Note: the PDK is modified. The flow below ran on ASAP7 with modified .lib files, in which the cells' delays, pin capacitances and power were randomly rescaled. The results are therefore not those of the original ASAP7. The other PDK files (.lef, .gds, wire RC) are unchanged.

File: config.mk
export PLATFORM = asap7
export DESIGN_NAME = id_regfile_sb
export DESIGN_NICKNAME = d
export VERILOG_FILES = /design/src/rtl/id_regfile_sb.sv
export SDC_FILE = /design/constraint.sdc
export NUM_CORES = 1
export LEC_CHECK = 0
export BUFFER_PORTS_ARGS = -buffer_cell BUFx2_ASAP7_75t_R
export CORE_ASPECT_RATIO = 0.5
export CORE_MARGIN = 1
export CORE_UTILIZATION = 60
export CORNER = WC
export DETAILED_ROUTE_END_ITERATION = 10
export PLACE_DENSITY_LB_ADDON = 0.05
export SYNTH_ARGS = -nofsm -noshare
export SYNTH_HDL_FRONTEND = slang
export SYNTH_SLANG_ARGS = --single-unit
export WC_NLDM_LIB_FILES = /design/modified/asap7sc7p5t_AO_RVT_SS_nldm_211120.lib /design/modified/asap7sc7p5t_INVBUF_RVT_SS_nldm_220122.lib /design/modified/asap7sc7p5t_OA_RVT_SS_nldm_211120.lib /design/modified/asap7sc7p5t_SIMPLE_RVT_SS_nldm_211120.lib /design/modified/asap7sc7p5t_SEQ_RVT_SS_nldm_220123.lib
File: constraint.sdc
# times in ps, capacitances in fF
create_clock -name clk -period 8410 [get_ports clk]
set_input_delay 0 -clock clk [delete_from_list [all_inputs] [get_ports clk]]
set_output_delay 0 -clock clk [all_outputs]
set_load 2 [all_outputs]
File: src/rtl/id_regfile_sb.sv
// ID-stage register file with per-register in-flight write scoreboard: combinational reads with WB bypass,
// zero-cycle stall/issue; a stalled instruction is turned into a bubble toward ID/EX.
module id_regfile_sb #(
  parameter int DATA_W   = 64,
  parameter int DEPTH    = 8,
  parameter int MAX_INFL = 3
) (
  input  logic              clk,
  input  logic              rst,
  input  logic              id_valid,
  input  logic [2:0]        R1_addr,
  input  logic [2:0]        R2_addr,
  input  logic              R1_use,
  input  logic              R2_use,
  input  logic              WRegEn_in,
  input  logic              WMemEn_in,
  input  logic [2:0]        WReg1_in,
  input  logic              wb_en,
  input  logic [2:0]        wb_addr,
  input  logic [DATA_W-1:0] wb_data,
  output logic [DATA_W-1:0] R1_out_ID,
  output logic [DATA_W-1:0] R2_out_ID,
  output logic              WRegEn_ID,
  output logic              WMemEn_ID,
  output logic [2:0]        WReg1_ID,
  output logic              issue,
  output logic              stall,
  output logic              sb_err
);

  localparam int         NADDR   = 8;
  localparam logic [1:0] CNT_MAX = 2'(MAX_INFL);

  logic [DATA_W-1:0] regs [DEPTH];
  logic [1:0]        cnt  [DEPTH];
  logic              sb_err_q;

  // Full 3-bit address map; slots beyond DEPTH read as an idle, zero register.
  logic [DATA_W-1:0] reg_at [NADDR];
  logic [1:0]        cnt_at [NADDR];

  for (genvar g = 0; g < NADDR; g++) begin : g_map
    if (g < DEPTH) begin : g_live
      assign reg_at[g] = regs[g];
      assign cnt_at[g] = cnt[g];
    end else begin : g_dead
      assign reg_at[g] = '0;
      assign cnt_at[g] = '0;
    end
  end

  logic hz_r1, hz_r2, dst_full;
  logic wb_hit_r1, wb_hit_r2;

  always_comb begin
    wb_hit_r1 = wb_en && (wb_addr == R1_addr);
    wb_hit_r2 = wb_en && (wb_addr == R2_addr);
    // A writeback retiring the last outstanding write clears the hazard in the same cycle.
    hz_r1     = (cnt_at[R1_addr] != 2'd0) && !(wb_hit_r1 && cnt_at[R1_addr] == 2'd1);
    hz_r2     = (cnt_at[R2_addr] != 2'd0) && !(wb_hit_r2 && cnt_at[R2_addr] == 2'd1);
    dst_full  = (cnt_at[WReg1_in] == CNT_MAX);
  end

  assign stall     = id_valid && ((R1_use && hz_r1) || (R2_use && hz_r2) || (WRegEn_in && dst_full));
  assign issue     = id_valid && !stall;
  assign R1_out_ID = wb_hit_r1 ? wb_data : reg_at[R1_addr];
  assign R2_out_ID = wb_hit_r2 ? wb_data : reg_at[R2_addr];
  assign WRegEn_ID = issue && WRegEn_in;
  assign WMemEn_ID = issue && WMemEn_in;
  assign WReg1_ID  = WReg1_in;
  assign sb_err    = sb_err_q;

  logic [DEPTH-1:0] cnt_inc, cnt_dec;
  logic             wb_orphan;

  always_comb begin
    cnt_inc   = '0;
    cnt_dec   = '0;
    for (int i = 0; i < DEPTH; i++) begin
      cnt_inc[i] = issue && WRegEn_in && (int'(WReg1_in) == i);
      cnt_dec[i] = wb_en && (int'(wb_addr) == i) && (cnt[i] != 2'd0);
    end
    wb_orphan = wb_en && (cnt_at[wb_addr] == 2'd0);
  end

  always_ff @(posedge clk or posedge rst) begin
    if (rst) begin
      for (int i = 0; i < DEPTH; i++) begin
        regs[i] <= '0;
        cnt[i]  <= '0;
      end
      sb_err_q <= 1'b0;
    end else begin
      if (wb_en && (int'(wb_addr) < DEPTH)) regs[wb_addr] <= wb_data;
      if (wb_orphan) sb_err_q <= 1'b1;
      // Issue and retire on the same register cancel out.
      for (int i = 0; i < DEPTH; i++) begin
        if (cnt_inc[i] && !cnt_dec[i] && cnt[i] != CNT_MAX) cnt[i] <= cnt[i] + 2'd1;
        else if (cnt_dec[i] && !cnt_inc[i]) cnt[i] <= cnt[i] - 2'd1;
      end
    end
  end

endmodule

File: asap7_excerpts/config.mk
# Some lines of asap7/config.mk
# A value set with ?= is a default, which the design's own settings replace.
export DONT_USE_CELLS          = *x1p*_ASAP7* *xp*_ASAP7*
export DONT_USE_CELLS          += SDF* ICG*
export MIN_ROUTING_LAYER       ?= M2
export MIN_CLK_ROUTING_LAYER   ?= M4
export MAX_ROUTING_LAYER       ?= M7
File: asap7_excerpts/tech.lef
# Some lines of asap7/lef/asap7_tech_1x_201209.lef
LAYER M1
  TYPE ROUTING ;
  DIRECTION VERTICAL ;
  PITCH 0.036 ;
  WIDTH 0.018 ;
END M1
LAYER M2
  TYPE ROUTING ;
  DIRECTION HORIZONTAL ;
  WIDTH 0.018 ;
  PITCH 0.045 0.036 ;
END M2
LAYER M3
  TYPE ROUTING ;
  DIRECTION VERTICAL ;
  PITCH 0.036 ;
  WIDTH 0.018 ;
END M3
LAYER M4
  TYPE ROUTING ;
  DIRECTION HORIZONTAL ;
  PITCH 0.048 ;
  WIDTH 0.024 ;
END M4
LAYER M5
  TYPE ROUTING ;
  DIRECTION VERTICAL ;
  PITCH 0.048 ;
  WIDTH 0.024 ;
END M5
LAYER M6
  TYPE ROUTING ;
  DIRECTION HORIZONTAL ;
  PITCH 0.064 ;
  WIDTH 0.032 ;
END M6
LAYER M7
  TYPE ROUTING ;
  DIRECTION VERTICAL ;
  PITCH 0.064 ;
  WIDTH 0.032 ;
  TYPE ROUTING ;
  DIRECTION VERTICAL ;
END M7
# Some lines of asap7/lef/asap7sc7p5t_28_R_1x_220121a.lef
SITE asap7sc7p5t
  CLASS CORE ;
  SIZE 0.054 BY 0.270 ;
END asap7sc7p5t
File: asap7_excerpts/setRC.tcl
# Some lines of asap7/setRC.tcl
# kohm/um and fF/um, for estimates until the routed wires are extracted.
set_layer_rc -layer M2 -resistance 4.62311E-02 -capacitance 1.84542E-01
set_layer_rc -layer M3 -resistance 3.63251E-02 -capacitance 1.53955E-01
set_layer_rc -layer M4 -resistance 2.03083E-02 -capacitance 1.89434E-01
set_layer_rc -layer M5 -resistance 1.93005E-02 -capacitance 1.71593E-01
set_layer_rc -layer M6 -resistance 1.18619E-02 -capacitance 1.76146E-01
set_layer_rc -layer M7 -resistance 1.25311E-02 -capacitance 1.47030E-01
set_wire_rc -signal -resistance 3.23151E-02 -capacitance 1.73323E-01
set_wire_rc -clock -resistance 5.13971E-02 -capacitance 1.44549E-01
File: asap7_excerpts/modified/cells.lib
/* Modified .lib (not the original ASAP7 values) */
/* An excerpt, not the whole library; the values are the modified ones that the flow read. It holds,
   for a selection of cell families, the type with the most total area after synthesis of the first
   run. It also covers part of the worst setup path after layout of the first run. Some of that
   path's arcs have their delay table, with only the index points near the path's slews and loads.
   Of an arc's conditions, only those that set its delay on the path are kept. The other tables are
   samples, cut to their first index points. Units and nominal conditions, the same in each file,
   are given once. Other cells, attributes and tables are omitted. */
/* /design/modified/asap7sc7p5t_AO_RVT_SS_nldm_211120.lib (modified) */
library (asap7sc7p5t_AO_RVT_SS_nldm_211120) {
  delay_model : table_lookup;
  capacitive_load_unit (1,ff);
  leakage_power_unit : "1pW";
  time_unit : "1ps";
  voltage_unit : "1V";
  nom_voltage : 0.63;
  lu_table_template (delay_template_7x7_x1) {
    variable_1 : input_net_transition;
    variable_2 : total_output_net_capacitance;
  }
  cell (AO21x1_ASAP7_75t_R) {
    area : 0.08748;
    leakage_power () {
      value : 1324.32;
    }
    pin (Y) {
      direction : output;
      function : "(A1 * A2) + (B)";
      max_capacitance : 46.08;
      timing () {
        related_pin : "B";
        timing_sense : positive_unate;
        timing_type : combinational;
        when : "(!A1 * A2)";
        cell_fall (delay_template_7x7_x1) {
          index_1 ("20, 40, 80");
          index_2 ("0.72, 1.44, 2.88");
          values ( \
            "21.2894, 24.1156, 28.9552", \
            "24.1605, 26.9882, 31.8432", \
            "28.3041, 31.3367, 36.3984" \
          );
        }
      }
    }
    pin (A1) {
      direction : input;
      capacitance : 0.524796;
      rise_capacitance : 0.524796;
      fall_capacitance : 0.517201;
    }
    pin (A2) {
      direction : input;
      capacitance : 0.538817;
      rise_capacitance : 0.538574;
      fall_capacitance : 0.538817;
    }
    pin (B) {
      direction : input;
      capacitance : 0.539724;
      rise_capacitance : 0.535848;
      fall_capacitance : 0.539724;
    }
  }
}
/* /design/modified/asap7sc7p5t_INVBUF_RVT_SS_nldm_220122.lib (modified) */
library (asap7sc7p5t_INVBUF_RVT_SS_nldm_211120) {
  lu_table_template (delay_template_7x7_x1) {
    variable_1 : input_net_transition;
    variable_2 : total_output_net_capacitance;
  }
  cell (BUFx2_ASAP7_75t_R) {
    area : 0.0729;
    leakage_power () {
      value : 716.642;
    }
    pin (Y) {
      direction : output;
      function : "A";
      max_capacitance : 92.16;
    }
    pin (A) {
      direction : input;
      capacitance : 0.541955;
      rise_capacitance : 0.541955;
      fall_capacitance : 0.541821;
    }
  }
  cell (BUFx5_ASAP7_75t_R) {
    area : 0.11664;
    pin (Y) {
      direction : output;
      function : "A";
      max_capacitance : 184.32;
      timing () {
        related_pin : "A";
        timing_sense : positive_unate;
        timing_type : combinational;
        cell_rise (delay_template_7x7_x1) {
          index_1 ("160, 320");
          index_2 ("46.08, 92.16, 184.32");
          values ( \
            "77.8872, 113.621, 184.802", \
            "92.7114, 128.316, 199.495" \
          );
        }
      }
    }
    pin (A) {
      direction : input;
      capacitance : 0.62864;
      rise_capacitance : 0.628593;
      fall_capacitance : 0.62864;
    }
  }
  cell (INVx1_ASAP7_75t_R) {
    area : 0.04374;
    leakage_power () {
      value : 318.221;
    }
    pin (Y) {
      direction : output;
      function : "!A";
      max_capacitance : 46.08;
      timing () {
        related_pin : "A";
        timing_sense : negative_unate;
        timing_type : combinational;
        cell_rise (delay_template_7x7_x1) {
          index_1 ("5, 10");
          index_2 ("0.72, 1.44, 2.88");
          values ( \
            "8.54499, 12.576, 20.5357", \
            "10.0667, 14.1256, 22.0943" \
          );
        }
      }
    }
    pin (A) {
      direction : input;
      capacitance : 0.711882;
      rise_capacitance : 0.711882;
      fall_capacitance : 0.711078;
    }
  }
}
/* /design/modified/asap7sc7p5t_OA_RVT_SS_nldm_211120.lib (modified) */
library (asap7sc7p5t_OA_RVT_SS_nldm_211120) {
  lu_table_template (delay_template_7x7_x1) {
    variable_1 : input_net_transition;
    variable_2 : total_output_net_capacitance;
  }
  power_lut_template (power_template_7x7_x1) {
    variable_1 : input_transition_time;
    variable_2 : total_output_net_capacitance;
  }
  cell (OA211x2_ASAP7_75t_R) {
    area : 0.11664;
    leakage_power () {
      value : 1840.67;
    }
    pin (Y) {
      direction : output;
      function : "(A1 * B * C) + (A2 * B * C)";
      max_capacitance : 92.16;
      timing () {
        related_pin : "C";
        timing_sense : positive_unate;
        timing_type : combinational;
        when : "(A1 * A2 * B)";
        cell_fall (delay_template_7x7_x1) {
          index_1 ("10, 20, 40");
          index_2 ("1.44, 2.88");
          values ( \
            "34.7024, 38.5342", \
            "36.756, 40.5942", \
            "41.2839, 45.1006" \
          );
        }
      }
      internal_power () {
        related_pin : "C";
        when : "(!A1 * A2 * B)";
        rise_power (power_template_7x7_x1) {
          index_1 ("5, 10, 20");
          index_2 ("1.44, 2.88, 5.76");
          values ( \
            "0.1269, 0.130225, 0.134953", \
            "0.126303, 0.129638, 0.13441", \
            "0.125252, 0.128852, 0.133558" \
          );
        }
      }
    }
    pin (A1) {
      direction : input;
      capacitance : 0.479669;
      rise_capacitance : 0.477057;
      fall_capacitance : 0.479669;
    }
    pin (A2) {
      direction : input;
      capacitance : 0.510287;
      rise_capacitance : 0.510287;
      fall_capacitance : 0.50981;
    }
    pin (B) {
      direction : input;
      capacitance : 0.386839;
      rise_capacitance : 0.386839;
      fall_capacitance : 0.381531;
    }
    pin (C) {
      direction : input;
      capacitance : 0.397665;
      rise_capacitance : 0.397665;
      fall_capacitance : 0.390365;
    }
  }
}
/* /design/modified/asap7sc7p5t_SIMPLE_RVT_SS_nldm_211120.lib (modified) */
library (asap7sc7p5t_SIMPLE_RVT_SS_nldm_211120) {
  lu_table_template (delay_template_7x7_x1) {
    variable_1 : input_net_transition;
    variable_2 : total_output_net_capacitance;
  }
  power_lut_template (power_template_7x7_x1) {
    variable_1 : input_transition_time;
    variable_2 : total_output_net_capacitance;
  }
  cell (AND3x1_ASAP7_75t_R) {
    area : 0.08748;
    leakage_power () {
      value : 829.29;
    }
    pin (Y) {
      direction : output;
      function : "(A * B * C)";
      max_capacitance : 46.08;
      timing () {
        related_pin : "B";
        timing_sense : positive_unate;
        timing_type : combinational;
        cell_fall (delay_template_7x7_x1) {
          index_1 ("5, 10, 20, 40");
          index_2 ("0.72, 1.44, 2.88");
          values ( \
            "20.8615, 24.7937, 31.949", \
            "22.5754, 26.5048, 33.6798", \
            "26.1601, 30.0978, 37.2839", \
            "32.2624, 36.3068, 43.5105" \
          );
        }
      }
    }
    pin (A) {
      direction : input;
      capacitance : 0.625482;
      rise_capacitance : 0.623632;
      fall_capacitance : 0.625482;
    }
    pin (B) {
      direction : input;
      capacitance : 0.582692;
      rise_capacitance : 0.582692;
      fall_capacitance : 0.572262;
    }
    pin (C) {
      direction : input;
      capacitance : 0.581791;
      rise_capacitance : 0.581791;
      fall_capacitance : 0.569346;
    }
  }
  cell (NAND2x1_ASAP7_75t_R) {
    area : 0.08748;
    leakage_power () {
      value : 489.552;
    }
    pin (Y) {
      direction : output;
      function : "(!A) + (!B)";
      max_capacitance : 46.08;
      timing () {
        related_pin : "B";
        timing_sense : negative_unate;
        timing_type : combinational;
        cell_fall (delay_template_7x7_x1) {
          index_1 ("80, 160, 320");
          index_2 ("0.72, 1.44, 2.88");
          values ( \
            "15.3392, 20.0389, 27.4967", \
            "19.2936, 25.8616, 36.1041", \
            "23.562, 32.5164, 46.7563" \
          );
        }
      }
      internal_power () {
        related_pin : "B";
        rise_power (power_template_7x7_x1) {
          index_1 ("5, 10, 20");
          index_2 ("0.72, 1.44, 2.88");
          values ( \
            "0.145544, 0.150096, 0.153408", \
            "0.139566, 0.145267, 0.149215", \
            "0.134925, 0.138, 0.143755" \
          );
        }
      }
    }
    pin (A) {
      direction : input;
      capacitance : 1.22087;
      rise_capacitance : 1.22087;
      fall_capacitance : 1.17799;
    }
    pin (B) {
      direction : input;
      capacitance : 1.22027;
      rise_capacitance : 1.22014;
      fall_capacitance : 1.22027;
    }
  }
  cell (NOR2x1_ASAP7_75t_R) {
    area : 0.08748;
    leakage_power () {
      value : 595.113;
    }
    pin (Y) {
      direction : output;
      function : "(!A * !B)";
      max_capacitance : 46.08;
      timing () {
        related_pin : "A";
        timing_sense : negative_unate;
        timing_type : combinational;
        cell_rise (delay_template_7x7_x1) {
          index_1 ("5, 10");
          index_2 ("0.72, 1.44");
          values ( \
            "9.06405, 12.0866", \
            "10.1249, 13.1699" \
          );
        }
      }
    }
    pin (A) {
      direction : input;
      capacitance : 1.01542;
      rise_capacitance : 0.986139;
      fall_capacitance : 1.01542;
    }
    pin (B) {
      direction : input;
      capacitance : 1.03211;
      rise_capacitance : 1.03211;
      fall_capacitance : 1.03025;
    }
  }
  cell (OR3x1_ASAP7_75t_R) {
    area : 0.08748;
    leakage_power () {
      value : 612.887;
    }
    pin (Y) {
      direction : output;
      function : "(A) + (B) + (C)";
      max_capacitance : 46.08;
      timing () {
        related_pin : "B";
        timing_sense : positive_unate;
        timing_type : combinational;
        cell_fall (delay_template_7x7_x1) {
          index_1 ("5, 10, 20");
          index_2 ("0.72, 1.44");
          values ( \
            "36.0465, 40.7339", \
            "36.99, 41.6772", \
            "38.7765, 43.4685" \
          );
        }
      }
    }
    pin (A) {
      direction : input;
      capacitance : 0.823768;
      rise_capacitance : 0.823768;
      fall_capacitance : 0.822658;
    }
    pin (B) {
      direction : input;
      capacitance : 0.766355;
      rise_capacitance : 0.756463;
      fall_capacitance : 0.766355;
    }
    pin (C) {
      direction : input;
      capacitance : 0.767136;
      rise_capacitance : 0.753735;
      fall_capacitance : 0.767136;
    }
  }
  cell (TIEHIx1_ASAP7_75t_R) {
    area : 0.04374;
    leakage_power () {
      value : 0.598116;
    }
    pin (H) {
      direction : output;
      function : "1";
    }
  }
  cell (XNOR2x2_ASAP7_75t_R) {
    area : 0.16038;
    leakage_power () {
      value : 1541.58;
    }
    pin (Y) {
      direction : output;
      function : "(A * B) + (!A * !B)";
      max_capacitance : 92.16;
      timing () {
        related_pin : "A";
        timing_sense : positive_unate;
        timing_type : combinational;
        when : "B";
        cell_rise (delay_template_7x7_x1) {
          index_1 ("5, 10");
          index_2 ("1.44, 2.88, 5.76");
          values ( \
            "23.2026, 27.4847, 34.8834", \
            "24.1656, 28.4491, 35.8485" \
          );
        }
      }
    }
    pin (A) {
      direction : input;
      capacitance : 1.236;
      rise_capacitance : 1.23489;
      fall_capacitance : 1.236;
    }
    pin (B) {
      direction : input;
      capacitance : 1.17654;
      rise_capacitance : 1.17654;
      fall_capacitance : 1.0599;
    }
  }
}
/* /design/modified/asap7sc7p5t_SEQ_RVT_SS_nldm_220123.lib (modified) */
library (asap7sc7p5t_SEQ_RVT_SS_nldm_220123) {
  lu_table_template (delay_template_7x7) {
    variable_1 : input_net_transition;
    variable_2 : total_output_net_capacitance;
  }
  power_lut_template (passive_power_template_7x1) {
    variable_1 : input_transition_time;
  }
  cell (DFFASRHQNx1_ASAP7_75t_R) {
    area : 0.37908;
    leakage_power () {
      value : 2843.12;
    }
    pin (QN) {
      direction : output;
      function : "IQN";
      max_capacitance : 46.08;
      timing () {
        related_pin : "CLK";
        timing_sense : non_unate;
        timing_type : rising_edge;
        cell_rise (delay_template_7x7) {
          index_1 ("5, 10, 20");
          index_2 ("0.72, 1.44, 2.88");
          values ( \
            "68.6241, 76.0231, 88.2922", \
            "70.3003, 77.7127, 89.9783", \
            "73.684, 81.1035, 93.3706" \
          );
        }
      }
    }
    pin (CLK) {
      direction : input;
      capacitance : 0.603235;
      rise_capacitance : 0.603235;
      fall_capacitance : 0.60242;
      internal_power () {
        when : "(!D * !RESETN * !SETN * !QN)";
        rise_power (passive_power_template_7x1) {
          index_1 ("5, 10");
          values ( \
            "0.178305, 0.176985" \
          );
        }
      }
    }
    pin (D) {
      direction : input;
      capacitance : 0.733657;
      rise_capacitance : 0.733657;
      fall_capacitance : 0.725153;
    }
    pin (RESETN) {
      direction : input;
      capacitance : 0.978595;
      rise_capacitance : 0.978595;
      fall_capacitance : 0.974482;
    }
    pin (SETN) {
      direction : input;
      capacitance : 1.42671;
      rise_capacitance : 1.42671;
      fall_capacitance : 1.426;
    }
    ff (IQN,IQNN) {
      clear : "!SETN";
      clocked_on : "CLK";
      next_state : "!D";
      preset : "!RESETN";
    }
  }
}
Results with the modified .lib:
After elaboration in Yosys (flattened, before gate mapping)
Index checks and enable logic that the tools add are counted.
- register bits: 529
- output and inout port bits: 136
- word-level logic and storage cells: 213
- $add $sub $neg: 16
- magnitude comparators: 5
- equality and inequality tests: 27
- muxes and demuxes: 39
- bitwise logic cells: 4
- reduce and logical (&&, ||, !) cells: 105
- operators with widths (kind ; count):
    $bwmux 512 ; 1
    $mux 64 ; 7
    $bmux 64 s3 ; 2
    $demux 64 s3 ; 1
    $logic_and 1x1->1 ; 63
    $mux 2 ; 24
    $reduce_bool 2->1 ; 18
    $bmux 2 s3 ; 4
    $eq 3x3->1 const B ; 8
    $logic_not 1->1 ; 19
    $add 2x1->2 const B ; 8
    $ge 4x4->1 const B ; 4
    $ne 2x2->1 const B ; 8
    $not 3->4 ; 4
    $sub 2x1->2 const B ; 8
    $eq 3x2->1 const B ; 4
    $eq 3x1->1 const B ; 2
    $eq 3x3->1 ; 2
    $logic_not 3->1 ; 2
    $eq 2x1->1 const B ; 2
    $lt 4x1->1 const B ; 1
    $eq 2x2->1 const B ; 1
    $logic_not 2->1 ; 1
    $logic_or 1x1->1 ; 2

Logic depth before layout (Yosys ltp)
Gate-level depths: netlist of the first run.
- depth in word-level cells: 20
- gate-level depth with buffers: 9
- depth with buffers taken out: 7

Worst setup path before layout of the first run
Ideal clock, no wire load.
- kind: register -> register
- start point: reg cnt[14] (netlist bit)
- end point: reg cnt[0] (netlist bit)
- setup time: 30.3 ps
- arrival: 328.3 ps
- data required time: 8379.7 ps
- setup slack: 8051.4 ps
- cell stages (with the launch flop): 9
- buffers on the path: 1
- clock period less this slack: 358.6 ps
- cell sequence: DFFASRHQNx1 INVx1 OA211x2 OA21x2 OR4x1 AOI221x1 BUFx6f AND3x1 XNOR2x2
- longest elaborated chain between the ends: 18
- RTL lines (what ; RTL line ; RTL):
    start: declaration ; 35 ; logic [1:0] cnt [DEPTH];
    start signal: indexed assignment ; 99 ; else if (cnt_dec[i] && !cnt_inc[i]) cnt[i] <= cnt[i] - 2'd1;
    $bmux 2 s3 (on tied branches) ; 59, 60 ;
    $mux 2 (on tied branches) (2 in a row) ; 59, 60 ;
    $eq 2x1->1 (on tied branches) ; 59, 60 ;
    $logic_and 1x1->1 (on tied branches) ; 59, 60 ;
    $logic_not 1->1 (on tied branches) ; 59, 60 ;
    $logic_and 1x1->1 (on tied branches) ; 59, 60 ;
    $logic_and 1x1->1 ; 64 ; assign stall = id_valid && ((R1_use && hz_r1) || (R2_use && hz_r2) || (WRegEn_in && dst_full));
    $logic_or 1x1->1 ; 64 ;
    $logic_or 1x1->1 (*) ; 64 ;
    $logic_and 1x1->1 (*) ; 64 ;
    $logic_not 1->1 (*) ; 65 ; assign issue = id_valid && !stall;
    $logic_and 1x1->1 (*) ; 65 ;
    $logic_and 1x1->1 (*) (2 in a row) ; 80 ; cnt_inc[i] = issue && WRegEn_in && (int'(WReg1_in) == i);
    $logic_and 1x1->1 or $logic_not 1->1 (tied branches) ; 98, 99 ;
    $logic_and 1x1->1 (on tied branches) ; 98, 99 ;
    $mux 2 or $reduce_bool 2->1 (tied branches) ; -- ;
Every way passes the cells marked *; elsewhere a longest branch is shown, timed or not. The select of a mux whose other input is x is not followed.
A chain may end at the register's enable or synchronous reset.

Worst setup path after layout of the first run
- start point: in R2_addr[0]
- end point: out R2_out_ID[29]
- longest elaborated chain between the ends: 5
- RTL lines (what ; RTL line ; RTL):
    start: declaration ; 12 ; input logic [2:0] R2_addr,
    $not 3->4 (not written as such) ; 67 ; assign R2_out_ID = wb_hit_r2 ? wb_data : reg_at[R2_addr];
    $bmux 64 s3 ; 67 ;
    $mux 64 (not written as such) (2 in a row) ; 67 ;
    $mux 64 (*) ; 67 ;
    end: declaration ; 22 ; output logic [DATA_W-1:0] R2_out_ID,
Marked as above.

Use of the excerpt's cells after synthesis of the first run
- instances and area (library cell ; count ; area (µm²)):
    DFFASRHQNx1 ; 529 ; 200.533
    NAND2x1 ; 790 ; 69.109
    OA211x2 ; 532 ; 62.052
    BUFx2 ; 419 ; 30.545
    OR3x1 ; 284 ; 24.844
    AND3x1 ; 153 ; 13.384
    INVx1 ; 292 ; 12.772
    AO21x1 ; 138 ; 12.072
    XNOR2x2 ; 8 ; 1.283
    NOR2x1 ; 4 ; 0.350
    TIEHIx1 ; 1 ; 0.044
    types not in the excerpt (13) ; 837 ; 82.144
    total ; 3987 ; 509.134

Worst setup path after layout of the first run, arc by arc
Extracted parasitics: loads include the wires, and delays are computed at the effective capacitance, not at the whole load.
- kind: input -> output
- input arrival: 0.0 ps
- arc by arc (library cell ; timing arc ; edges ; input wire delay (ps) ; input slew (ps) ; output load (fF) ; cell delay (ps)):
    BUFx8 ; A->Y ; rise->rise ; 0.0 ; 0.1 ; 124.76 ; 39.6
    BUFx5 ; A->Y ; rise->rise ; 80.5 ; 276.1 ; 95.39 ; 105.3
    BUFx5 ; A->Y ; rise->rise ; 48.0 ; 236.0 ; 90.67 ; 91.1
    NAND2x1 ; B->Y ; rise->fall ; 60.6 ; 251.9 ; 0.72 ; 21.7
    OA211x2 ; C->Y ; fall->fall ; 0.1 ; 33.3 ; 0.93 ; 38.4
    OR3x1 ; B->Y ; fall->fall ; 0.1 ; 16.4 ; 0.67 ; 37.8
    AND3x1 ; B->Y ; fall->fall ; 0.0 ; 17.8 ; 1.41 ; 29.0
    AO21x1 ; B->Y ; fall->fall ; 0.2 ; 22.7 ; 0.85 ; 22.1
    BUFx2 ; A->Y ; fall->fall ; 0.1 ; 13.5 ; 2.20 ; 19.7
- arrival: 594.7 ps
- data required time: 8410.0 ps
- setup slack: 7815.3 ps

Results with the modified .lib:
==> run_results.csv, run 1 <==
group,metric,value,unit
outcome,outcome,"finished with violations",
outcome,failed_checks,"max-slew violations",
cts,postCtsHoldBufs,389,
yosys,synth_area,509,sq um
yosys,yosysSeqAreaShare,39.4,%
critical_path,r2r-start,"cnt[14]",
power,switching_share,37.9,%
final_layout,finalNetCount,4877,
yosys,ys_ff_latch,529,
critical_path,slowest_stage,"BUFx5",
cts,cts.repair_timing.setup_buffer_count,0,
power,power.clock.fraction,23.4,%
power,p_switching,71.6,uW
critical_path,ff2ff_setup_slack,7943,ps
min_path,whs_path_depth,6,
die,floorplan.io_pins,220,
sta,worstMarginPinSlew,353,ps
critical_path,critical_path.top_delay_family,"buffers and inverters",
sta,fmax,1680,MHz
die,floorplan.die.width,43.2,um
critical_path,timing.critical_path.arrival,595,ps
yosys,top_cells_by_area_synth,"DFFASRHQNx1, NAND2x1, OA211x2, OA21x2, BUFx2",
placed_design,post_dp_cell_area,528,sq um
critical_path,timing.setup.critical_path_class,"in2out",
global_route,groute.usage.overall,16.2,%
critical_path,setup.worst_path.start_class,"input port",
sta,hold_viol_final,0,
final_layout,synthToLayoutAreaGrowth,12.0,%
power,power_report.internal_total,114,uW
die,start_util,61.1,%
critical_path,crit_top_cell,"BUFx5",
power,post-layout-total-power,189,uW
yosys,synth_area_per_cell,0.128,sq um
critical_path,count_of_cells_along_the_worst_register_to_register_path,7,
cts,cts-root-to-sink-buffers,3,
sta,finalCritPeriodShare,7.07,%
power,static_leak,3.35,uW
die,core_region_area,833,sq um
sta,slew_viol_final,48,
routing,drc,0,
placed_design,placedCellCount,4556,
power,max-vdd-ir-drop,0.164,mV
final_layout,share_of_post_route_cells_with_drive_strength_above_1,43.3,%
sta,worst_slew_margin_rel,-10.3,%
placed_design,dpl.hpwl,7420,um
sta,setup_viol_count_final,0,
cts,number_of_buffers_created_by_cts,29,
global_route,grt_start_max_net_pins,120,
yosys,most_instantiated_cells_after_synthesis,"NAND2x1, OA211x2, DFFASRHQNx1",
cts,tritoncts,"done",
cts,post_cts_resized,0,
yosys,yosys.cell_count.top_type,"NAND2x1",
final_layout,final-instance-count-excl-fill,5003,
final_layout,design_area_final,570,sq um
power,power_density,331,nW/um^2
routing,drt.antenna.violating_nets,0,
global_route,first_global_vias,37100,
sta,final_period_minus_worst_setup_slack,595,ps
yosys,syn-instance-count,3987,
final_layout,antenna_cells_inserted,0,
yosys,area_leader_netlist,"DFFASRHQNx1",
placed_design,placement.io_buffers,219,
die,std_cell_rows,75,
min_path,holdCritStartpoint,"wb_data[22]",
routing,dr_total_vias,42100,
die,design.die.area,976,sq um
critical_path,critical_path.endpoint_type,"primary output",
routing,vias_per_cell,8.41,
sta,timing.setup.tns,0,ps
yosys,asyncSetResetFlopFracSynth,100,%
min_path,terminating_pin_of_the_worst_hold_path,"reg_at[406]",
run,max_cap_violations,0,
yosys,synth_cell_types,24,
critical_path,cp_slowest_stage_delay,105,ps
routing,wl_per_cell,2.71,um
power,combinationalPowerShare,39.0,%
critical_path,crit_fanout,119,
critical_path,worst-path-buf-inv,4,
cts,cts.clk_slew.worst_paths,20,ps
cts,clock_tree.htree_level_count,1,
cts,clock-root-buffer,"BUFx8",
critical_path,critical_path.cell_chain,"BUFx8, BUFx5, BUFx5, NAND2x1, OA211x2, OR3x1, AND3x1, AO21x1, BUFx2",
min_path,worst_hold_path_type,"in2reg",
yosys,ys.flop_type,"DFFASRHQNx1",
routing,drtIter0Drc,1213,
placed_design,finalWeightedCongestion,0.567,
routing,routed_wire_length,13600,um
yosys,ys.warnings.count,1,
cts,clock_latency,89,ps
power,power.sequential.fraction,37.6,%
global_route,first_pass_grt_wire_length,20400,um
global_route,grt_remaining_overflow,0,
critical_path,rr_endpoint,"cnt[4]",
cts,cts_num_sinks,529,
die,floorplan.die.height,22.6,um
critical_path,worst-endpoint-required,8410,ps
routing,first_pass_iters,4,
sta,grt_setup_unrepaired,"no",
yosys,yosysTopAreaCellShare,39.4,%
sta,finClkSkew,6.06,ps
cell families (layout without fill, tap and decap cells):
logic type | count (synthesis) | in the layout | synth area share, %
AOI/OAI and AO/OA | 1205 | 1205 | 25.3
xor gates and xnor gates | 15 | 15 | 0.473
buffers and inverters | 715 | 1015 | 8.60
DFF | 529 | 529 | 39.4
other | 1 | 529 | 0.00859
and+or+nand+nor | 1522 | 1522 | 26.2
final cells by class:
cell class                 instances  area [sq um]
multi-input combinational       2742           265
fill                            4654           263
sequential                       529           201
timing repair buffer             670          50.6
tie                              529          23.1
inverter                         292          13.0
clock buffer                      46          12.2
tap                              188          5.48
clock inverter                     7         0.569
worst min-delay path: cells and delay by family:
kind                   cells  cell delay, ps
buffers and inverters      5              86
AO/OA/AOI/OAI              1              23
flip-flops by register name, summed over array words and instances, names as in the netlist:
signal  count
reg_at    512
cnt        16
sb_err      1
power groups by stage:
stage / sequential (uW) / clock [uW] / combinational (uW)
2_1_floorplan: 72.6 / 0 / 61.8
5_1_grt: 71.6 / 45.6 / 76.3
3_5_place_dp: 71.5 / 0 / 69.3
4_1_cts: 70.9 / 44.0 / 72.6
3_3_place_gp: 71.4 / 0 / 68.7
6_report: 71.0 / 44.1 / 73.5
placed cells by master, fill, tap and decap left out, types with 5 or more instances in the layout:
| master | Yosys | routed |
|---|---|---|
| AND2x2 | 15 | 15 |
| AND3x1 | 153 | 153 |
| AO21x1 | 138 | 138 |
| AO32x1 | 8 | 8 |
| BUFx10 | 0 | 5 |
| BUFx16f | 0 | 26 |
| BUFx2 | 419 | 629 |
| BUFx3 | 2 | 19 |
| BUFx5 | 0 | 25 |
| BUFx8 | 0 | 5 |
| DFFASRHQNx1 | 529 | 529 |
| INVx1 | 292 | 286 |
| INVx3 | 0 | 6 |
| INVx4 | 0 | 5 |
| NAND2x1 | 790 | 790 |
| OA211x2 | 532 | 532 |
| OA21x2 | 524 | 524 |
| OR2x2 | 269 | 269 |
| OR3x1 | 284 | 284 |
| TIEHIx1 | 1 | 529 |
| XNOR2x2 | 8 | 8 |
| XOR2x2 | 7 | 7 |
stage by stage:
step | hold slack (ps) | utilization [%] | setup slack [ps]
floorplan | 14.7 | - | 5320
global placement | 30.2 | 63.4 | 7844
detailed placement | 30.6 | 63.4 | 7846
CTS | 0.390 | 68.4 | 7871
global route | 0.263 | 68.5 | 7828
finish | 3.38 | 68.5 | 7815
per-layer routing:
| layer | routed length [um] | track usage (%) | vias to the layer above |
|---|---|---|---|
| M5 | 326 | 2.16 | 10 |
| M3 | 6730 | 33.9 | 3894 |
| M6 | 16 | 0 | 2 |
| M7 | 6 | 0.0635 | - |
| M2 | 4340 | 40.2 | 23200 |
| M1 | - | - | 14600 |
| M4 | 2140 | 2.95 | 375 |
worst max-delay path by stage:
stage | from | endpoint | slack (ps) | cells after the start
after floorplan | rst | cnt[0] | 5320 | 1
after global placement | rst | reg_at[458] | 7844 | 6
after detailed placement | rst | reg_at[332] | 7846 | 6
after CTS | R2_addr[1] | R2_out_ID[50] | 7871 | 9
after global routing | R2_addr[0] | R2_out_ID[29] | 7828 | 9
final | R2_addr[0] | R2_out_ID[29] | 7815 | 9
No activity file was read; power rests on OpenSTA's default activity.
==> run 2, diff against run 1 <==
--- a/config.mk
+++ b/config.mk
@@ -5,10 +5,11 @@
 export SDC_FILE = /design/constraint.sdc
 export NUM_CORES = 1
 export LEC_CHECK = 0
+export ABC_AREA = 1
 export BUFFER_PORTS_ARGS = -buffer_cell BUFx2_ASAP7_75t_R
 export CORE_ASPECT_RATIO = 0.5
 export CORE_MARGIN = 1
-export CORE_UTILIZATION = 60
+export CORE_UTILIZATION = 56
 export CORNER = WC
 export DETAILED_ROUTE_END_ITERATION = 10
 export PLACE_DENSITY_LB_ADDON = 0.05
==> constraint.sdc (replaced) <==
# times in ps, capacitances in fF
create_clock -name clk -period 520 [get_ports clk]
set_input_delay 0 -clock clk [delete_from_list [all_inputs] [get_ports clk]]
set_output_delay 0 -clock clk [all_outputs]
set_load 2 [all_outputs]
Results with the modified .lib:
==> run 2 against run 1 <==
The flow still finishes with violations (max-slew violations). Global-route usage is 0.28 points lower. Via count is 1.0% lower. Cell area is 1.8% lower. Synthesized area is 2.6% lower. Hold slack better by 2.2 ps. Combinational power grew to 17 times the previous value. Setup slack worse by 7800 ps. Sequential cell count stayed put. Die area is 4.0% higher. Sequential share of layout area is 0.63 points higher. Clock-buffer cell count is 3 lower.
==> run_results.csv, run 2 <==
group,metric,value,unit
die,std_cell_rows,77,
sta,finalCritPeriodShare,88.4,%
yosys,yosys.cell_count.top_type,"AO21x1",
routing,routed_wire_length,13900,um
routing,vias_per_cell,8.49,
sta,setup_viol_count_final,0,
yosys,ys.flop_type,"DFFASRHQNx1",
die,floorplan.die.height,23.0,um
routing,dr_total_vias,41600,
critical_path,worst-endpoint-required,520,ps
global_route,grt_most_used_layer,"M2",
yosys,top_cells_by_area_synth,"DFFASRHQNx1, AO21x1, NOR2x1, BUFx2, AOI21x1",
final_layout,synthToLayoutAreaGrowth,13.0,%
yosys,syn-instance-count,3872,
sta,slew_viol_final,65,
power,power_density,5650,nW/um^2
final_layout,finalNetCount,4771,
routing,drt.antenna.violating_nets,0,
cts,tritoncts,"done",
sta,worst_slew_margin_rel,-4.02,%
sta,final_period_minus_worst_setup_slack,460,ps
outcome,failed_checks,"max-slew violations",
critical_path,timing.setup.critical_path_class,"reg2out",
outcome,outcome,"finished with violations",
critical_path,setup.worst_path.start_class,"flip-flop",
sta,timing.setup.tns,0,ps
cts,clock-root-buffer,"BUFx8",
routing,drc,0,
die,design.die.area,1020,sq um
critical_path,slowest_stage,"DFFASRHQNx1",
global_route,first_pass_grt_wire_length,20800,um
die,core_region_area,873,sq um
sta,hold_viol_final,0,
yosys,yosysSeqAreaShare,40.5,%
die,start_util,56.8,%
sta,fmax,2180,MHz
placed_design,placement.io_buffers,219,
yosys,synth_area,496,sq um
global_route,first_global_vias,37400,
routing,drtIter0Drc,1139,
global_route,grt_start_max_net_pins,173,
sta,worstMarginPinSlew,333,ps
yosys,ys_ff_latch,529,
power,post-layout-total-power,3170,uW
global_route,grt_remaining_overflow,0,
yosys,most_instantiated_cells_after_synthesis,"AO21x1, NOR2x1, DFFASRHQNx1",
final_layout,number_of_flip_flops_in_the_largest_register,512,
run,max_cap_violations,0,
critical_path,crit_top_cell,"OAI21x1",
critical_path,crit_fanout,10,
power,static_leak,3.15,uW
yosys,synth_area_per_cell,0.128,sq um
cts,cts.clk_slew.worst_paths,19,ps
cts,clock_tree.htree_level_count,1,
cts,number_of_buffers_created_by_cts,30,
placed_design,dpl.hpwl,7390,um
die,floorplan.io_pins,220,
cts,clock_latency,90,ps
yosys,synth_cell_types,30,
critical_path,critical_path.endpoint_type,"primary output",
global_route,groute.usage.overall,15.9,%
final_layout,share_of_post_route_cells_with_drive_strength_above_1,17.2,%
cts,cts-root-to-sink-buffers,3,
global_route,grt_util_m2,40.5,%
yosys,area_leader_netlist,"DFFASRHQNx1",
sta,grt_setup_unrepaired,"no",
final_layout,most_frequent_standard_cell_in_the_layout_excluding_fill_and_tap_cells,"AO21x1",
die,floorplan.die.width,44.1,um
placed_design,finalWeightedCongestion,0.576,
final_layout,commonest_non_fill_non_tap_cells_in_the_layout,"AO21x1, NOR2x1, BUFx2, DFFASRHQNx1, TIEHIx1",
yosys,ys.warnings.count,1,
critical_path,cp_slowest_stage_delay,131,ps
min_path,worst_hold_path_type,"in2async",
power,max-vdd-ir-drop,2.67,mV
routing,first_pass_iters,6,
cts,cts_num_sinks,529,
final_layout,nFillCells,4918,
critical_path,timing.critical_path.arrival,460,ps
sta,finClkSkew,5.60,ps
routing,wl_per_cell,2.83,um
global_route,groute.layer.m3.usage,32.5,%
yosys,yosysTopAreaCellShare,40.5,%
critical_path,critical_path.cell_chain,"NOR2x1, INVx1, AOI21x1, OAI21x1, NOR2x1, OAI21x1, OAI21x1, NOR3x2, AND2x2, BUFx2",
final_layout,antenna_cells_inserted,0,
global_route,grt_use_m4,2.93,%
yosys,asyncSetResetFlopFracSynth,100,%
[run 2: cell families (layout without fill, tap and decap cells)]
group | count (synthesis) | in the layout | synth area share (%)
other | 1 | 529 | 0.00882
AND/OR/NAND/NOR | 856 | 856 | 15.7
buffers and inverters | 521 | 830 | 7.33
XOR/XNOR | 10 | 10 | 0.350
flip-flops | 529 | 529 | 40.5
AO/OA/AOI/OAI | 1955 | 1955 | 36.1
[run 2: repair_timing]
item,in CTS,in global routing
hold endpoints to repair,610,0
setup buffers,0,0
hold buffers,401,0
[run 2: worst paths after layout]
| path | start | endpoint | slack [ps] | cells past startpoint |
|---|---|---|---|---|
| worst max-delay path | cnt[10] | WMemEn_ID | 60 | 10 |
| worst max register to register | cnt[1] | cnt[12] | 73 | 13 |
| worst min-delay path | rst | reg_at[260] | 6 | 7 |
| min in group clk | WReg1_in[2] | cnt[6] | 6 | 5 |
| worst min register to register | reg_at[499] | reg_at[499] | 91 | 2 |
| max in group asynchronous | rst | reg_at[36] | 363 | 7 |
[run 2: metrics by stage]
stage / setup slack (ps) / instances / util [%] / cell area [sq um] / hold WS (ps)
6_report: 60.2 / 4902 / 64.2 / 560 / 5.61
3_5_place_dp: 76.1 / 4446 / 59.1 / 516 / 23.7
3_3_place_gp: 80.8 / 4446 / 59.1 / 516 / 24.9
5_1_grt: 39.9 / 4902 / 64.2 / 560 / 2.00
2_1_floorplan: 20.7 / 4400 / - / 519 / 14.6
4_1_cts: 56.1 / 4901 / 64.1 / 560 / 0.204
[run 2: power by group]
part | switching, uW | internal [uW]
logic | 560 | 715
clock network | 431 | 323
registers | 221 | 914
[run 2: per-layer routing]
layer | vias up | wire length [um] | part of all wire [%]
M5 | 6 | 324 | 2.3
M6 | 0 | 6 | 0.043
M7 | - | 0 | 0
M3 | 3924 | 6640 | 48
M2 | 22800 | 4630 | 33
M4 | 378 | 2260 | 16
M1 | 14500 | - | -
[run 2: cell type report]
| type | instances | area, sq um | area share (%) |
|---|---|---|---|
| clock buffers | 43 | 12.9 | 2.31 |
| clock inverters | 11 | 1.17 | 0.208 |
| inverters | 70 | 3.89 | 0.695 |
| multi-input cells | 2821 | 259 | 46.2 |
| flip-flops and latches | 529 | 201 | 35.8 |
| well taps | 193 | 5.63 | 1.00 |
| tie cells | 529 | 23.1 | 4.13 |
| repair buffers | 706 | 54.2 | 9.68 |
[run 2: worst max-delay path, delay by kind of cell (launching register included)]
family | cells | cell delay [ps]
AND/OR/NAND/NOR | 4 | 139
flip-flops | 1 | 131
AO/OA/AOI/OAI | 4 | 55
buffers and inverters | 2 | 38
